--- config.mk ---
export PLATFORM = asap7
export DESIGN_NAME = if_fetch_stage
export DESIGN_NICKNAME = d
export VERILOG_FILES = /design/src/rtl/if_pkg.sv /design/src/rtl/if_fetch_stage_if_id_reg.sv /design/src/rtl/if_fetch_stage.sv
export SDC_FILE = /design/constraint.sdc
export NUM_CORES = 1
export LEC_CHECK = 0
export ABC_AREA = 1
export BUFFER_PORTS_ARGS = -buffer_cell BUFx4_ASAP7_75t_R
export CAP_MARGIN = 20
export CORE_MARGIN = 1
export CORE_UTILIZATION = 40
export CORNER = WC
export CTS_BUF_LIST = BUFx8_ASAP7_75t_R
export CTS_CLUSTER_SIZE = 40
export DETAILED_ROUTE_END_ITERATION = 7
export GPL_TIMING_DRIVEN = 0
export SYNTH_ARGS = -nofsm -noshare
export SYNTH_HDL_FRONTEND = slang
export SYNTH_SLANG_ARGS = --single-unit
--- constraint.sdc ---
# times in ps, capacitances in fF
create_clock -name clk -period 900 [get_ports clk]
set_input_delay 45 -clock clk [delete_from_list [all_inputs] [get_ports clk]]
set_output_delay 45 -clock clk [all_outputs]
set_load 0.5 [all_outputs]
--- src/rtl/if_pkg.sv ---
// if_pkg: shared types and constants for the instruction-fetch stage
package if_pkg;
  typedef enum logic {REQ, FULL} state_t;
  localparam logic [31:0] NOP_INSTR = 32'h0;
  localparam int PC_STEP = 4;
endpackage

--- src/rtl/if_fetch_stage_if_id_reg.sv ---
// if_id_reg: IF/ID pipeline register; ports: clk, rst, load/freeze/flush controls (flush > freeze > load), d_pc/d_instr in, pc/instr/valid out
import if_pkg::*;
module if_id_reg #(
  parameter int ADDR_W = 32,
  parameter int INSTR_W = 32
) (
  input  logic               clk,
  input  logic               rst,
  input  logic               load,
  input  logic               freeze,
  input  logic               flush,
  input  logic [ADDR_W-1:0]  d_pc,
  input  logic [INSTR_W-1:0] d_instr,
  output logic [ADDR_W-1:0]  pc,
  output logic [INSTR_W-1:0] instr,
  output logic               valid
);
  always_ff @(posedge clk) begin
    if (rst || flush) begin
      pc <= '0;
      instr <= INSTR_W'(NOP_INSTR);
      valid <= 1'b0;
    end else if (!freeze && load) begin
      pc <= d_pc;
      instr <= d_instr;
      valid <= 1'b1;
    end
  end
endmodule

--- src/rtl/if_fetch_stage.sv ---
// if_fetch_stage: PC, imem request/ack FSM with skid entry and redirect drop flag; ports: clk, rst, hazard, branch_taken/branch_addr, imem_req/addr/ack/rdata, if_id_pc/instr/valid
import if_pkg::*;
module if_fetch_stage #(
  parameter int ADDR_W = 32,
  parameter int INSTR_W = 32,
  parameter logic [ADDR_W-1:0] RESET_PC = '0
) (
  input  logic               clk,
  input  logic               rst,
  input  logic               hazard,
  input  logic               branch_taken,
  input  logic [ADDR_W-1:0]  branch_addr,
  output logic               imem_req,
  output logic [ADDR_W-1:0]  imem_addr,
  input  logic               imem_ack,
  input  logic [INSTR_W-1:0] imem_rdata,
  output logic [ADDR_W-1:0]  if_id_pc,
  output logic [INSTR_W-1:0] if_id_instr,
  output logic               if_id_valid
);
  localparam logic [ADDR_W-1:0] STEP = ADDR_W'(PC_STEP);
  state_t state, state_n;
  logic [ADDR_W-1:0] pc, pc_n, req_addr, req_addr_n, skid_pc, skid_pc_n, ld_pc;
  logic [INSTR_W-1:0] skid_instr, skid_instr_n, ld_instr;
  logic drop, drop_n, load;
  assign imem_req = (state == REQ) && !rst;
  assign imem_addr = req_addr;
  always_comb begin
    state_n = state;
    pc_n = pc;
    req_addr_n = req_addr;
    drop_n = drop;
    skid_pc_n = skid_pc;
    skid_instr_n = skid_instr;
    load = 1'b0;
    ld_pc = req_addr + STEP;
    ld_instr = imem_rdata;
    if (branch_taken) begin
      // an unacked request keeps its address on the bus; its data is dropped later
      state_n = REQ;
      pc_n = branch_addr;
      if (state == REQ && !imem_ack) begin
        drop_n = 1'b1;
      end else begin
        req_addr_n = branch_addr;
        drop_n = 1'b0;
      end
    end else if (state == FULL) begin
      if (!hazard) begin
        state_n = REQ;
        req_addr_n = pc;
        load = 1'b1;
        ld_pc = skid_pc;
        ld_instr = skid_instr;
      end
    end else if (imem_ack) begin
      if (drop) begin
        drop_n = 1'b0;
        req_addr_n = pc;
      end else if (hazard) begin
        skid_pc_n = req_addr + STEP;
        skid_instr_n = imem_rdata;
        pc_n = pc + STEP;
        state_n = FULL;
      end else begin
        load = 1'b1;
        pc_n = pc + STEP;
        req_addr_n = pc + STEP;
      end
    end
  end
  always_ff @(posedge clk) begin
    if (rst) begin
      state <= REQ;
      pc <= RESET_PC;
      req_addr <= RESET_PC;
      drop <= 1'b0;
      skid_pc <= '0;
      skid_instr <= '0;
    end else begin
      state <= state_n;
      pc <= pc_n;
      req_addr <= req_addr_n;
      drop <= drop_n;
      skid_pc <= skid_pc_n;
      skid_instr <= skid_instr_n;
    end
  end
  if_id_reg #(.ADDR_W(ADDR_W), .INSTR_W(INSTR_W)) u_if_id (
    .clk(clk),
    .rst(rst),
    .load(load),
    .freeze(hazard),
    .flush(branch_taken),
    .d_pc(ld_pc),
    .d_instr(ld_instr),
    .pc(if_id_pc),
    .instr(if_id_instr),
    .valid(if_id_valid)
  );
endmodule

--- asap7_excerpts/config.mk ---
# Excerpt of asap7/config.mk
# A value set with ?= is a default, which the design's own settings replace.
export DONT_USE_CELLS          = *x1p*_ASAP7* *xp*_ASAP7*
export DONT_USE_CELLS          += SDF* ICG*
export IO_PLACER_H             ?= M4
export IO_PLACER_V             ?= M5
export MIN_ROUTING_LAYER       ?= M2
export MIN_CLK_ROUTING_LAYER   ?= M4
export MAX_ROUTING_LAYER       ?= M7
--- asap7_excerpts/tech.lef ---
# Excerpt of asap7/lef/asap7_tech_1x_201209.lef
LAYER M1
  TYPE ROUTING ;
  DIRECTION VERTICAL ;
  PITCH 0.036 ;
  WIDTH 0.018 ;
END M1
LAYER M2
  TYPE ROUTING ;
  DIRECTION HORIZONTAL ;
  WIDTH 0.018 ;
  PITCH 0.045 0.036 ;
END M2
LAYER M3
  TYPE ROUTING ;
  DIRECTION VERTICAL ;
  PITCH 0.036 ;
  WIDTH 0.018 ;
END M3
LAYER M4
  TYPE ROUTING ;
  DIRECTION HORIZONTAL ;
  PITCH 0.048 ;
  WIDTH 0.024 ;
END M4
LAYER M5
  TYPE ROUTING ;
  DIRECTION VERTICAL ;
  PITCH 0.048 ;
  WIDTH 0.024 ;
END M5
LAYER M6
  TYPE ROUTING ;
  DIRECTION HORIZONTAL ;
  PITCH 0.064 ;
  WIDTH 0.032 ;
END M6
LAYER M7
  TYPE ROUTING ;
  DIRECTION VERTICAL ;
  PITCH 0.064 ;
  WIDTH 0.032 ;
  TYPE ROUTING ;
  DIRECTION VERTICAL ;
END M7
# Excerpt of asap7/lef/asap7sc7p5t_28_R_1x_220121a.lef
SITE asap7sc7p5t
  CLASS CORE ;
  SIZE 0.054 BY 0.270 ;
END asap7sc7p5t
--- asap7_excerpts/setRC.tcl ---
# Excerpt of asap7/setRC.tcl
# Resistance in kohm and capacitance in fF, per um of wire. Final timing uses extracted values instead.
set_layer_rc -layer M2 -resistance 4.62311E-02 -capacitance 1.84542E-01
set_layer_rc -layer M3 -resistance 3.63251E-02 -capacitance 1.53955E-01
set_layer_rc -layer M4 -resistance 2.03083E-02 -capacitance 1.89434E-01
set_layer_rc -layer M5 -resistance 1.93005E-02 -capacitance 1.71593E-01
set_layer_rc -layer M6 -resistance 1.18619E-02 -capacitance 1.76146E-01
set_layer_rc -layer M7 -resistance 1.25311E-02 -capacitance 1.47030E-01
set_wire_rc -signal -resistance 3.23151E-02 -capacitance 1.73323E-01
set_wire_rc -clock -resistance 5.13971E-02 -capacitance 1.44549E-01
--- asap7_excerpts/cells.lib ---
/* Parts of the Liberty data used for synthesis and timing (excerpt, values as in the source).
   Cells: for some kinds of gate, the type with the most instances after synthesis of the first run.
   It also covers part of the worst setup path after layout of the first run. Delay tables are given
   for some arcs of that path. Units and nominal conditions, the same in each file, are given once.
   Other cells, attributes and tables are omitted. */
/* asap7/lib/NLDM/asap7sc7p5t_AO_RVT_SS_nldm_211120.lib.gz */
library (asap7sc7p5t_AO_RVT_SS_nldm_211120) {
  delay_model : table_lookup;
  capacitive_load_unit (1,ff);
  leakage_power_unit : "1pW";
  time_unit : "1ps";
  voltage_unit : "1V";
  nom_temperature : 100;
  nom_voltage : 0.63;
  operating_conditions (PVT_0P63V_100C) {
    process : 1;
    temperature : 100;
    voltage : 0.63;
  }
  cell (AO21x1_ASAP7_75t_R) {
    area : 0.08748;
    leakage_power () {
      value : 1595.57;
    }
    pin (Y) {
      direction : output;
      function : "(A1 * A2) + (B)";
    }
    pin (A1) {
      direction : input;
      capacitance : 0.514506;
    }
    pin (A2) {
      direction : input;
      capacitance : 0.528252;
    }
    pin (B) {
      direction : input;
      capacitance : 0.529141;
    }
  }
}
/* asap7/lib/NLDM/asap7sc7p5t_SEQ_RVT_SS_nldm_220123.lib */
library (asap7sc7p5t_SEQ_RVT_SS_nldm_220123) {
  cell (DFFHQNx1_ASAP7_75t_R) {
    area : 0.2916;
    leakage_power () {
      value : 3148.24;
    }
    pin (QN) {
      direction : output;
      function : "IQN";
    }
    pin (CLK) {
      direction : input;
      capacitance : 0.446638;
    }
    pin (D) {
      direction : input;
      capacitance : 0.524726;
    }
    ff (IQN,IQNN) {
      clocked_on : "CLK";
      next_state : "!D";
    }
  }
}
/* asap7/lib/NLDM/asap7sc7p5t_SIMPLE_RVT_SS_nldm_211120.lib.gz */
library (asap7sc7p5t_SIMPLE_RVT_SS_nldm_211120) {
  lu_table_template (delay_template_7x7_x1) {
    variable_1 : input_net_transition;
    variable_2 : total_output_net_capacitance;
  }
  cell (NAND2x1_ASAP7_75t_R) {
    area : 0.08748;
    leakage_power () {
      value : 1019.9;
    }
    pin (Y) {
      direction : output;
      function : "(!A) + (!B)";
    }
    pin (A) {
      direction : input;
      capacitance : 0.924899;
    }
    pin (B) {
      direction : input;
      capacitance : 0.924444;
    }
  }
  cell (NAND2x2_ASAP7_75t_R) {
    area : 0.1458;
    pin (Y) {
      direction : output;
      function : "(!A) + (!B)";
      timing () {
        related_pin : "A";
        timing_sense : negative_unate;
        timing_type : combinational;
        cell_rise (delay_template_7x7_x1) {
          index_1 ("5, 10, 20, 40, 80, 160, 320");
          index_2 ("1.44, 2.88, 5.76, 11.52, 23.04, 46.08, 92.16");
          values ( \
            "14.9788, 19.7408, 29.1277, 47.7103, 84.7072, 158.603, 306.278", \
            "16.5753, 21.4107, 30.8339, 49.3791, 86.3602, 160.253, 307.951", \
            "20.1572, 24.9434, 34.3372, 53.0471, 89.985, 163.855, 311.448", \
            "26.9107, 32.4294, 42.0363, 60.6491, 97.5008, 171.612, 319.225", \
            "36.1558, 43.7543, 56.1302, 75.4847, 112.696, 186.399, 333.479", \
            "49.1824, 59.5327, 76.3554, 102.763, 143.117, 216.346, 364.073", \
            "67.3829, 81.1114, 104.489, 140.432, 195.75, 278.498, 424.51" \
          );
        }
      }
    }
    pin (A) {
      direction : input;
      capacitance : 1.79122;
    }
    pin (B) {
      direction : input;
      capacitance : 1.91095;
    }
  }
  cell (NOR2x2_ASAP7_75t_R) {
    area : 0.1458;
    pin (Y) {
      direction : output;
      function : "(!A * !B)";
      timing () {
        related_pin : "B";
        timing_sense : negative_unate;
        timing_type : combinational;
        cell_fall (delay_template_7x7_x1) {
          index_1 ("5, 10, 20, 40, 80, 160, 320");
          index_2 ("1.44, 2.88, 5.76, 11.52, 23.04, 46.08, 92.16");
          values ( \
            "10.3059, 13.9895, 21.1008, 35.1225, 63.0514, 118.84, 230.519", \
            "12.0117, 15.7406, 22.9417, 36.9486, 64.8714, 120.69, 232.24", \
            "15.6109, 19.4243, 26.5561, 40.7421, 68.6444, 124.404, 235.833", \
            "20.764, 25.9905, 34.0992, 48.1849, 76.2921, 132.044, 243.336", \
            "28.0662, 35.3628, 46.5631, 63.4651, 91.5749, 147.092, 258.34", \
            "38.5984, 48.7032, 64.3616, 87.7314, 122.444, 178.716, 288.761", \
            "54.1154, 67.5355, 89.3344, 121.215, 169.709, 239.811, 352.845" \
          );
        }
      }
    }
    pin (A) {
      direction : input;
      capacitance : 1.81013;
    }
    pin (B) {
      direction : input;
      capacitance : 1.92722;
    }
  }
}
# == Yosys cells after proc, flatten, opt, wreduce, memory -nomap -nowiden ==
# Cells that the tools add are included.
# word_totals
ff_bits,195
input_bits,69
# classes
add_sub_neg,2
n_eq_ne,5
mux,30
n_bitwise,3
reduce_logical,14
# op_table
operator,n
2-to-1 mux 32 bit,17
"adder 32 x 3 -> 32 bit, second input constant",2
2-to-1 mux 1 bit,13
AND reduction 4 bit,2
"inequality test 2 bit, second input constant",3
"inequality test 4 x 3 -> 1 bit, second input constant",1
logical AND 1 bit,3
zero test 1 bit,3
"inequality test 3 bit, second input constant",1
NOT 1 bit,3
AND reduction 3 bit,1
nonzero test 3 bit,1
AND reduction 2 bit,1
nonzero test 2 bit,1
OR reduction 2 bit,1
logical OR 1 bit,1

# == Longest topological paths before layout ==
# Gate-level depths: netlist of the first run.
# logic_depth
ltp_word,6
depth_mapped,11
ltp_nobuf,10

# == By module ==
# A second synthesis of the first run with hierarchy kept.
# unflattened
cells_unflattened,1636
hier_area_um2,197.384
# by_module_without_submodules
mod,n_inst,cells_each,area_per_inst_um2
if_fetch_stage,1,1273,145.392
if_id_reg,1,363,51.992

# == Worst setup path before layout of the first run ==
# Ideal clock, no wire load.
# synth_path
path_kind,register -> register
start,register state
end,register skid_pc[23]
setup_ps,28.5
arrival_time_ps,400.3
slack_ps,471.2
stages_incl_launch_ff,8
n_path_buf,2
period_less_slack_ps,428.8
cell_sequence,DFFHQNx1 > NAND2x2 > NOR2x2 > AND2x4 > INVx2 > BUFx3 > BUFx2 > OA21x2
# synth_via
elab_chain_len,2
# synth_rtl
item,line_no,source
start: declaration,if_fetch_stage.sv:22,"state_t state, state_n;"
start signal: assignment,if_fetch_stage.sv:81,state <= state_n;
NOT 1 bit (no line),-,
AND reduction 4 bit (no line),-,
end signal: assignment,if_fetch_stage.sv:85,skid_pc <= skid_pc_n;
end: declaration,if_fetch_stage.sv:23,"logic [ADDR_W-1:0] pc, pc_n, req_addr, req_addr_n, skid_pc, skid_pc_n, ld_pc;"
# Every way passes these cells.
# A chain may end at the register's enable or synchronous reset.

# == Worst setup path in the final report of the first run ==
# layout_path
start,register state
end,register skid_pc[29]
# Same word-level chain as after synthesis.

# == The excerpt's cells in the synthesized netlist of the first run ==
# synth_cells_by_type
lib_cell,n,total_area_um2
DFFHQNx1,195,56.862
NAND2x1,188,16.446
AO21x1,185,16.184
NOR2x2,6,0.875
NAND2x2,4,0.583
other types (27),988,94.420
all cells,1566,185.370

# == Cell delays on the worst setup path of the routed design of the first run ==
# Extracted parasitics: loads include the wires, and delays are computed at the effective capacitance, not at the whole load.
# layout_path_start
path_kind,register -> register
launch_clock_arrival_ps,98.7
# layout_path_arcs
lib_cell,arc,edges,input_wire_delay_ps,in_slew_ps,load_fF,cell_delay_ps,out_arrival_ps
DFFHQNx1,CLK->QN,rise->fall,0.0,30.2,5.10,113.6,212.3
NAND2x2,A->Y,fall->rise,0.6,78.9,6.29,57.2,270.2
NOR2x2,B->Y,rise->fall,0.4,67.6,11.82,56.3,326.9
AND2x4,B->Y,fall->fall,0.6,77.5,7.39,56.5,384.0
INVx2,A->Y,fall->rise,0.7,28.9,3.01,22.7,407.3
BUFx3,A->Y,rise->rise,0.1,28.3,10.32,49.5,457.0
BUFx2,A->Y,rise->rise,0.5,57.8,10.62,70.9,528.3
OA21x2,A2->Y,rise->rise,1.5,85.6,0.70,48.5,578.2
# layout_capture
arrival_time_ps,578.3
t_required_ps,978.5
slack_ps,400.2

==> metrics.csv, run 1 <==
stage;metric;value;unit
placement;post-placement cell count;1890;
pwr;power per standard cell area;2310;mW/mm^2
logic_synthesis;share of Yosys cell area claimed by the top area cell type;30.7;%
sta;final worst-path cycle share;55.5;%
critical_path;crit end category;register;
global_routing;grt M2 use;24.6;%
sta;Worst-Margin Slew;145;ps
critical_path;FF-to-FF path depth;7;
clock_tree;# hold bufs at CTS;1;
logic_synthesis;top cells by count, synth;DFFHQNx1, NAND2x1, AO21x1;
clock_tree;CTS Buf Count;17;
final_layout;Non-Filler Instances;1923;
sta;setup_tns;0;ps
pwr;Switch Pwr;153;uW
sta;Final Hold Vio Count;0;
floorplan;Die Area;554;um^2
floorplan;Die Y;23.5;um
clock_tree;H-tree Lvls;4;
floorplan;Die W;23.5;um
critical_path;crit path to;skid_pc[29]$_SDFFE_PP0P_;
logic_synthesis;Synthesis Warnings;1;
logic_synthesis;Syn Std Cell Area;185;um^2
critical_path;critical path launch point;state$_SDFF_PP0_;
clock_tree;worst skew pair latency;100;ps
logic_synthesis;post-synth top area cell;DFFHQNx1;
job;Max Cap Viol;0;
route;detailed-route wire length;4.78;mm
pwr;Int Power;334;uW
hold_path;Hold Crit Class;primary input to register;
final_layout;ANT cells;0;
global_routing;first-pass GRT wire length;7.19;mm
critical_path;Crit Path Max Fanout;10;
clock_tree;number of gates resized after CTS;0;
critical_path;r2r startpoint;state$_SDFF_PP0_;
logic_synthesis;synthesized instance count;1566;
clock_tree;TritonCTS clock tree;built;
clock_tree;Root Driver;BUFx8;
sta;Peak Freq;2000;MHz
sta;Final Critical Period;500;ps
critical_path;CP startpoint kind;register;
final_layout;share of cells above drive strength 1;33.0;%
global_routing;total gr overflow;0;
critical_path;CP Class;register to register;
logic_synthesis;Yosys reg bits;195;
clock_tree;clk sinks;195;
pwr;Tot Pwr;490;uW
pwr;Sequential Power Share;47.4;%
critical_path;arrival time worst endpoint;578;ps
logic_synthesis;count of cell types in the netlist;32;
floorplan;num rows;79;
logic_synthesis;sequential area share after synthesis;30.7;%
pwr;Clk pwr share;28.3;%
global_routing;vias in the first global route;12800;
global_routing;GRT busiest layer;M2;
placement;post-DP HPWL;3.81;mm
sta;Setup Skew;7.03;ps
sta;slew margin rel.;54.7;%
route;router iterations before antenna repair;4;
pwr;LEAKAGE;2.63;uW
floorplan;# IOs;167;
final_layout;Layout area overhead;14.3;%
critical_path;critical path required time;978;ps
placement;PortBufs;166;
critical_path;R2R Path End;skid_pc[29]$_SDFFE_PP0P_;
logic_synthesis;Syn Area/Cell;0.118;um^2
global_routing;GR Layer Usage M3;21.3;%
global_routing;M4 Resource Use GR;2.75;%
clock_tree;Clock Tree Buf Depth;2;
route;vias;13700;
logic_synthesis;Synth area leaders;DFFHQNx1, NAND2x1, AOI21x1;
pwr;IR drop worst, VDD;1350;uV
logic_synthesis;asr flop ratio synth;0;%
sta;Finish-stage setup viols;0;
route;First DRT Iteration DRCs;135;
logic_synthesis;Main synth FF type;DFFHQNx1;
critical_path;flop2flop setup slack;400;ps
route;Antenna Nets Post-Route;0;
route;per-cell routed wire length;2.49;um
clock_tree;postcts setup bufs;0;
floorplan;core area;458;um^2
final_layout;Final #Nets;1821;
placement;GP Congestion;0.569;
sta;max-slew violations;0;
logic_synthesis;Syn Nets;1635;
logic_synthesis;top-count cell post-synth;DFFHQNx1;
pwr;switch share;31.3;%
run_status;outcome;finished clean;
sta;RSZ-0062 raised after global routing;no;
global_routing;pin count of the biggest net entering global routing;18;
pwr;Combinational Power Share;24.3;%
clock_tree;clk slew on worst S/H paths;30;ps
global_routing;total track usage;10.4;%
floorplan;Initial Util;40.4;%
route;DRC;0;
route;routed vias/inst;7.14;
## worst min-delay path by stage
| stage | start | cells past startpoint | slack [ps] | endpoint |
|---|---|---|---|---|
| 5_1_grt | branch_addr[1] | 4 | 5 | pc[1]$_SDFFE_PP0P_ |
| 3_5_place_dp | skid_instr[0]$_SDFFE_PP0P_ | 1 | 78 | skid_instr[0]$_SDFFE_PP0P_ |
| 6_report | branch_addr[1] | 4 | 13 | pc[1]$_SDFFE_PP0P_ |
| 3_3_place_gp | skid_instr[28]$_SDFFE_PP0P_ | 1 | 77 | skid_instr[28]$_SDFFE_PP0P_ |
| 2_1_floorplan | imem_ack | 2 | 63 | drop$_SDFFE_PP0P_ |
| 4_1_cts | branch_addr[1] | 4 | 7 | pc[1]$_SDFFE_PP0P_ |
## placed cells by master (no fill, tap or decap), types with 9 or more instances in the layout
master / netlist / routed
OA211x2: 52 / 52
INVx2: 7 / 10
NOR2x1: 159 / 159
BUFx8: 0 / 18
AO21x1: 185 / 185
AND2x2: 73 / 73
AOI211x1: 39 / 39
OAI21x1: 41 / 41
OR2x2: 9 / 9
BUFx4: 0 / 166
NAND3x1: 40 / 40
OA21x2: 72 / 72
BUFx3: 19 / 19
AND3x1: 17 / 17
XOR2x2: 24 / 24
INVx1: 162 / 163
AOI21x1: 140 / 140
NAND2x1: 188 / 188
BUFx2: 107 / 108
DFFHQNx1: 195 / 195
## power by group through the flow
| stage | Clock, uW | Sequential (uW) | Combinational, uW |
|---|---|---|---|
| 2_1_floorplan | 0 | 238 | 89.7 |
| 3_3_place_gp | 0 | 240 | 119 |
| 3_5_place_dp | 0 | 240 | 119 |
| 4_1_cts | 141 | 233 | 120 |
| 5_1_grt | 147 | 234 | 125 |
| 6_report | 139 | 233 | 119 |
## sequential cells by signal, summed over array words and instances, names as in the netlist
name / cells
skid_pc: 32
pc: 32
u_if_id.pc: 32
u_if_id.valid: 1
skid_instr: 32
u_if_id.instr: 32
imem_addr: 32
state: 1
drop: 1
## metal layers
layer | vias to the layer above | routed length, um
M7 | - | 0
M6 | 0 | 0
M5 | 0 | 106
M4 | 121 | 325
M3 | 595 | 2360
M2 | 7528 | 2000
M1 | 5484 | -
## stage by stage
step | cell area (um^2) | util [%] | worst slack, ps | hold slack [ps]
6_report | 212 | 46.2 | 400 | 12.6
5_1_grt | 212 | 46.2 | 381 | 5.29
4_1_cts | 212 | 46.2 | 399 | 7.40
3_5_place_dp | 207 | 45.1 | 402 | 77.8
3_3_place_gp | 207 | 45.1 | 400 | 76.9
2_1_floorplan | 185 | - | 471 | 62.9
## worst max-delay path: stages, from the launching register on
cell,delay (ps)
DFFHQNx1,114
NAND2x2,57
NOR2x2,56
AND2x4,56
INVx2,23
BUFx3,50
BUFx2,71
OA21x2,48
## cell type report
type / instances / area [um^2]
fill: 2492 / 247
multi-input combinational: 1068 / 111
sequential: 195 / 56.9
timing repair buffer: 167 / 17.0
buffer: 133 / 10.4
inverter: 170 / 7.57
tap: 158 / 4.61
clock buffer: 18 / 3.15
clock inverter: 14 / 1.71
## cells by family (layout without fill, tap and decap cells)
group	after synthesis	after routing	share of synthesized area, %
simple gates	511	511	26.2
xor+xnor	25	25	2.16
compound gates	532	532	31.3
buf+inv	303	502	9.71
flops	195	195	30.7
Power figures use the tool's default switching activity.
==> inputs of run 2 (changes only) <==
==> constraint.sdc (replaced) <==
# times in ps, capacitances in fF
create_clock -name clk -period 420 [get_ports clk]
set_input_delay 21 -clock clk [delete_from_list [all_inputs] [get_ports clk]]
set_output_delay 21 -clock clk [all_outputs]
set_load 0.5 [all_outputs]
==> run 2 against run 1 <==
Effect of this change: clock power up 110%; sequential power grew 110%; global-route usage up 0.074 points; register-to-register slack got worse by 400 ps; die area is the same; sequential cell count stayed put; utilization grew 2.2 points; combinational power is 130% higher; worst setup slack worse by 400 ps; first-iteration DRC count up 24%; via count grew 3.8%; worst hold slack better by 2.4 ps.
==> metrics.csv, run 2 (synthesized netlist as in run 1, its figures left out) <==
stage;metric;value;unit
run_status;outcome;finished clean;
floorplan;# IOs;167;
final_layout;ANT cells;0;
sta;slew margin rel.;62.6;%
placement;GP Congestion;0.573;
final_layout;most frequent cells in the layout;DFFHQNx1, AO21x1, BUFx2;
floorplan;num rows;79;
route;vias;14300;
clock_tree;worst skew pair latency;100;ps
pwr;IR drop worst, VDD;2640;uV
critical_path;critical path required time;501;ps
clock_tree;H-tree Lvls;4;
final_layout;share of cells above drive strength 1;38.3;%
clock_tree;clk slew on worst S/H paths;29;ps
route;DRC;0;
sta;Peak Freq;2400;MHz
sta;RSZ-0062 raised after global routing;yes;
clock_tree;Root Driver;BUFx8;
critical_path;crit end category;register;
route;routed vias/inst;7.05;
critical_path;flop2flop setup slack;4;ps
floorplan;Die W;23.5;um
floorplan;Die Y;23.5;um
critical_path;arrival time worst endpoint;497;ps
sta;Setup Skew;7.22;ps
route;detailed-route wire length;4.82;mm
pwr;LEAKAGE;2.82;uW
placement;Area after DPL;207;um^2
global_routing;total track usage;10.5;%
final_layout;Layout area overhead;19.8;%
route;Antenna Nets Post-Route;0;
route;First DRT Iteration DRCs;167;
final_layout;fin area;222;um^2
pwr;power per standard cell area;4800;mW/mm^2
critical_path;CP Class;register to register;
critical_path;critical path launch point;imem_addr[6]$_SDFFE_PP0P_;
global_routing;total gr overflow;0;
sta;Final Hold Vio Count;0;
clock_tree;TritonCTS clock tree;built;
critical_path;Crit Path Max Fanout;6;
critical_path;r2r startpoint;imem_addr[6]$_SDFFE_PP0P_;
floorplan;Initial Util;40.4;%
route;per-cell routed wire length;2.39;um
critical_path;CP startpoint kind;register;
sta;Final Critical Period;416;ps
route;router iterations before antenna repair;3;
global_routing;vias in the first global route;12900;
placement;PortBufs;166;
floorplan;core area;458;um^2
placement;post-DP HPWL;3.79;mm
critical_path;R2R Path End;skid_pc[10]$_SDFFE_PP0P_;
sta;final worst-path cycle share;99.1;%
floorplan;Die Area;554;um^2
clock_tree;clk sinks;195;
hold_path;Hold Crit Class;primary input to register;
final_layout;Final #Nets;1920;
critical_path;FF-to-FF path depth;8;
global_routing;first-pass GRT wire length;7.24;mm
clock_tree;Clock Tree Buf Depth;2;
sta;Worst-Margin Slew;120;ps
job;Max Cap Viol;0;
sta;max-slew violations;0;
final_layout;most common cell after layout, fill and taps aside;DFFHQNx1;
sta;Finish-stage setup viols;0;
sta;setup_tns;0;ps
global_routing;pin count of the biggest net entering global routing;17;
clock_tree;CTS Buf Count;17;
critical_path;crit path to;skid_pc[10]$_SDFFE_PP0P_;
-- run 2: cell types whose count changed in the layout (fill, tap and decap cells not counted), moves of 11 or more --
cell     change
BUFx2       +69
NAND2x1     -18
NAND2x2     +18
BUFx3       +11
NOR2x1      -11
NOR2x2      +11
-- run 2: worst max-delay path, cell delays in order (launching register included) --
cell and delay (ps):
DFFHQNx1 82, BUFx6f 35, NOR2x1 23, NAND2x1 41, NOR2x2 42, XOR2x2 64, AO21x1 38, OA211x2 44
BUFx3 24
-- run 2: through the flow --
stage               hold slack (ps)  util [%]  std cells  total power [uW]  worst slack (ps)
global placement               77.0      45.2       1890               766             -63.8
floorplan                      38.9         -       1566               700            -0.435
global route                   7.11      48.4       2021              1100             -12.7
finish                         15.0      48.4       2021              1070              3.61
detailed placement             77.7      45.2       1890               767             -61.6
CTS                            8.44      47.6       1995              1060             0.386
-- run 2: area by class of cell --
class,count,area (um^2)
fill,2448,236
multi-input combinational,1068,112
sequential,195,56.9
timing repair buffer,266,24.6
buffer,133,11.7
inverter,170,7.67
tap,158,4.61
clock buffer,21,3.67
clock inverter,10,0.714
-- run 2: routing by layer --
metal	global-route usage, %	up-vias	routed length (um)
M7	0	-	0
M6	0	0	0
M5	1.91	0	100
M4	2.77	126	327
M3	21.5	662	2390
M2	24.9	7782	2000
M1	-	5681	-
-- run 2: how the worst min path moves through the flow --
| stage | cells after the start | to | start |
|---|---|---|---|
| 4_1_cts | 4 | imem_addr[9]$_SDFFE_PP0P_ | branch_addr[9] |
| 3_3_place_gp | 1 | skid_instr[15]$_SDFFE_PP0P_ | skid_instr[15]$_SDFFE_PP0P_ |
| 5_1_grt | 4 | imem_addr[9]$_SDFFE_PP0P_ | branch_addr[9] |
| 3_5_place_dp | 1 | skid_instr[0]$_SDFFE_PP0P_ | skid_instr[0]$_SDFFE_PP0P_ |
| 2_1_floorplan | 2 | drop$_SDFFE_PP0P_ | imem_ack |
| 6_report | 4 | imem_addr[9]$_SDFFE_PP0P_ | branch_addr[9] |
-- run 2: what timing repair did --
item	in CTS	in global routing
gates resized for setup	21	52
hold buffers	45	0
endpoints found under the setup margin	177	115
cloned	0	3
endpoints found under the hold margin	58	0
pin swaps	9	43
setup buffers	29	23
-- run 2: where the power goes --
group / leakage [uW] / switching (uW) / internal [uW] / total [uW]
Clock: 0.0796 / 155 / 139 / 295
Combinational: 2.21 / 139 / 134 / 275
Sequential: 0.527 / 27.1 / 469 / 497
Total: 2.82 / 321 / 742 / 1070
==> inputs of run 3 (changes only) <==
==> constraint.sdc (replaced) <==
# times in ps, capacitances in fF
create_clock -name clk -period 400 [get_ports clk]
set_input_delay 20 -clock clk [delete_from_list [all_inputs] [get_ports clk]]
set_output_delay 20 -clock clk [all_outputs]
set_load 0.5 [all_outputs]
==> run 3 against run 2 <==
Effect of this change: the run now ends with setup timing unresolved; die area unchanged; register-to-register slack got worse by 28 ps; worst setup slack worse by 28 ps; fmax fell by 2.0%; total power grew 7.0%; clock skew up 0.56 ps; combinational power is 12% higher; design area rose by 3.2%; sequential cell count unchanged; worst hold slack worse by 1.4 ps; critical path type unchanged; critical endpoint is now u_if_id.pc[26]$_SDFFE_PP0P_.
==> metrics.csv, run 3 (synthesized netlist as in run 1, its figures left out) <==
stage;metric;value;unit
critical_path;CP Class;register to register;
job;Max Cap Viol;0;
route;Antenna Nets Post-Route;0;
sta;Setup Skew;7.78;ps
sta;Finish-stage setup viols;81;
clock_tree;Clock Tree Buf Depth;2;
hold_path;Hold Crit Class;primary input to register;
critical_path;Crit Path Max Fanout;4;
sta;setup_tns;-847;ps
hold_path;WHS Endpoint;pc[1]$_SDFFE_PP0P_;
clock_tree;Root Driver;BUFx8;
route;DRC;0;
global_routing;total track usage;10.8;%
critical_path;R2R Path End;u_if_id.pc[26]$_SDFFE_PP0P_;
global_routing;vias in the first global route;13400;
global_routing;first-pass GRT wire length;7.47;mm
floorplan;Die Area;554;um^2
placement;post-DP HPWL;3.81;mm
route;vias;14500;
route;per-cell routed wire length;2.43;um
pwr;Tot Pwr;1140;uW
critical_path;FF-to-FF path depth;10;
floorplan;core area;458;um^2
sta;Final Critical Period;425;ps
sta;RSZ-0062 raised after global routing;yes;
run_status;outcome;finished with violations;
clock_tree;worst skew pair latency;102;ps
pwr;IR drop worst, VDD;3330;uV
sta;slew margin rel.;60.1;%
sta;Worst-Margin Slew;128;ps
floorplan;Die W;23.5;um
sta;final worst-path cycle share;106;%
floorplan;Die Y;23.5;um
sta;max-slew violations;0;
placement;PortBufs;166;
pwr;LEAKAGE;2.99;uW
placement;GP Congestion;0.566;
final_layout;fin area;229;um^2
floorplan;num rows;79;
final_layout;most common cell after layout, fill and taps aside;DFFHQNx1;
critical_path;flop2flop setup slack;-25;ps
route;detailed-route wire length;4.99;mm
final_layout;Finished Core Util;50.0;%
critical_path;crit end category;register;
floorplan;Initial Util;40.4;%
critical_path;CP startpoint kind;register;
hold_path;hold path depth;5;
route;router iterations before antenna repair;3;
floorplan;# IOs;167;
clock_tree;clk sinks;195;
global_routing;total gr overflow;0;
final_layout;ANT cells;0;
hold_path;min-delay src;branch_addr[1];
critical_path;critical path required time;478;ps
global_routing;pin count of the biggest net entering global routing;17;
clock_tree;H-tree Lvls;4;
sta;worst setup margin;-24.7;ps
final_layout;Layout area overhead;23.6;%
sta;Final Hold Vio Count;0;
route;First DRT Iteration DRCs;215;
clock_tree;clk slew on worst S/H paths;30;ps
final_layout;share of cells above drive strength 1;39.9;%
final_layout;most frequent cells in the layout;DFFHQNx1, AO21x1, BUFx4;
sta;Peak Freq;2350;MHz
placement;Area after DPL;209;um^2
run_status;failing checks;setup timing;
critical_path;r2r startpoint;imem_addr[9]$_SDFFE_PP0P_;
critical_path;arrival time worst endpoint;503;ps
route;routed vias/inst;7.05;
clock_tree;TritonCTS clock tree;built;
clock_tree;CTS Buf Count;17;
pwr;power per standard cell area;4980;mW/mm^2
final_layout;Final #Nets;1947;
==> run 3: cell count changes in the layout (fill, tap and decap cells not counted), sizes merged <==
cell / before / now
INV: 180 / 182
CKINVDC: 0 / 1
BUF: 420 / 445
==> run 3: layout make-up <==
cell class | instances | area, um^2
Inverter | 170 | 7.80
Timing Repair Buffer | 306 | 29.5
Clock buffer | 19 | 3.32
Sequential cell | 195 | 56.9
Multi-Input combinational cell | 1068 | 113
Fill cell | 2526 | 229
Tap cell | 158 | 4.61
Buffer | 120 | 12.7
Clock inverter | 13 | 1.24
==> run 3: layer usage <==
metal,vias up,track usage [%],wire length (um)
M4,129,2.60,326
M7,-,0,0
M6,0,0,0
M5,0,2.69,136
M3,644,22.0,2460
M1,5736,-,-
M2,7945,25.5,2070
==> run 3: timing repair <==
item                                    4_1_cts  5_1_grt
hold buffers                                 45        1
gates cloned                                  3        5
resized for setup                            78       60
setup buffers                                57       30
endpoints found under the setup margin      185      158
pin swaps                                    46       76
endpoints found under the hold margin        64        1
==> run 3: worst max-delay path by stage <==
| stage | startpoint | end | slack, ps | cells past startpoint |
|---|---|---|---|---|
| after floorplan | state$_SDFF_PP0_ | u_if_id.pc[1]$_SDFFE_PP0P_ | -21 | 9 |
| after global placement | state$_SDFF_PP0_ | skid_pc[6]$_SDFFE_PP0P_ | -61 | 8 |
| after detailed placement | state$_SDFF_PP0_ | skid_pc[17]$_SDFFE_PP0P_ | -59 | 6 |
| after CTS | imem_addr[9]$_SDFFE_PP0P_ | u_if_id.pc[26]$_SDFFE_PP0P_ | -26 | 10 |
| after global routing | imem_addr[9]$_SDFFE_PP0P_ | u_if_id.pc[26]$_SDFFE_PP0P_ | -43 | 10 |
| final | imem_addr[9]$_SDFFE_PP0P_ | u_if_id.pc[26]$_SDFFE_PP0P_ | -25 | 10 |
==> run 3: power by group <==
group	internal [uW]	switching [uW]	leakage, uW
sequential	492	28.0	0.527
combinational	155	152	2.39
clock	137	173	0.0784
total	785	353	2.99
==> run 3: critical path, cell delays in order (launching register included) <==
cell and delay [ps]:
DFFHQNx1 110, NOR2x1 38, NAND2x1 44, NOR2x2 39, NAND2x2 35, NOR2x1 28, INVx1 20, NAND2x1 21
AOI21x1 26, NAND2x1 20, AOI21x1 18
==> run 3: per-stage QoR <==
step,instances,hold slack (ps),setup slack [ps]
2_1_floorplan,1566,37.9,-21.2
3_3_place_gp,1890,77.1,-60.8
3_5_place_dp,1890,77.6,-58.6
4_1_cts,2018,0.232,-25.7
5_1_grt,2049,6.00,-43.0
6_report,2049,13.6,-24.7
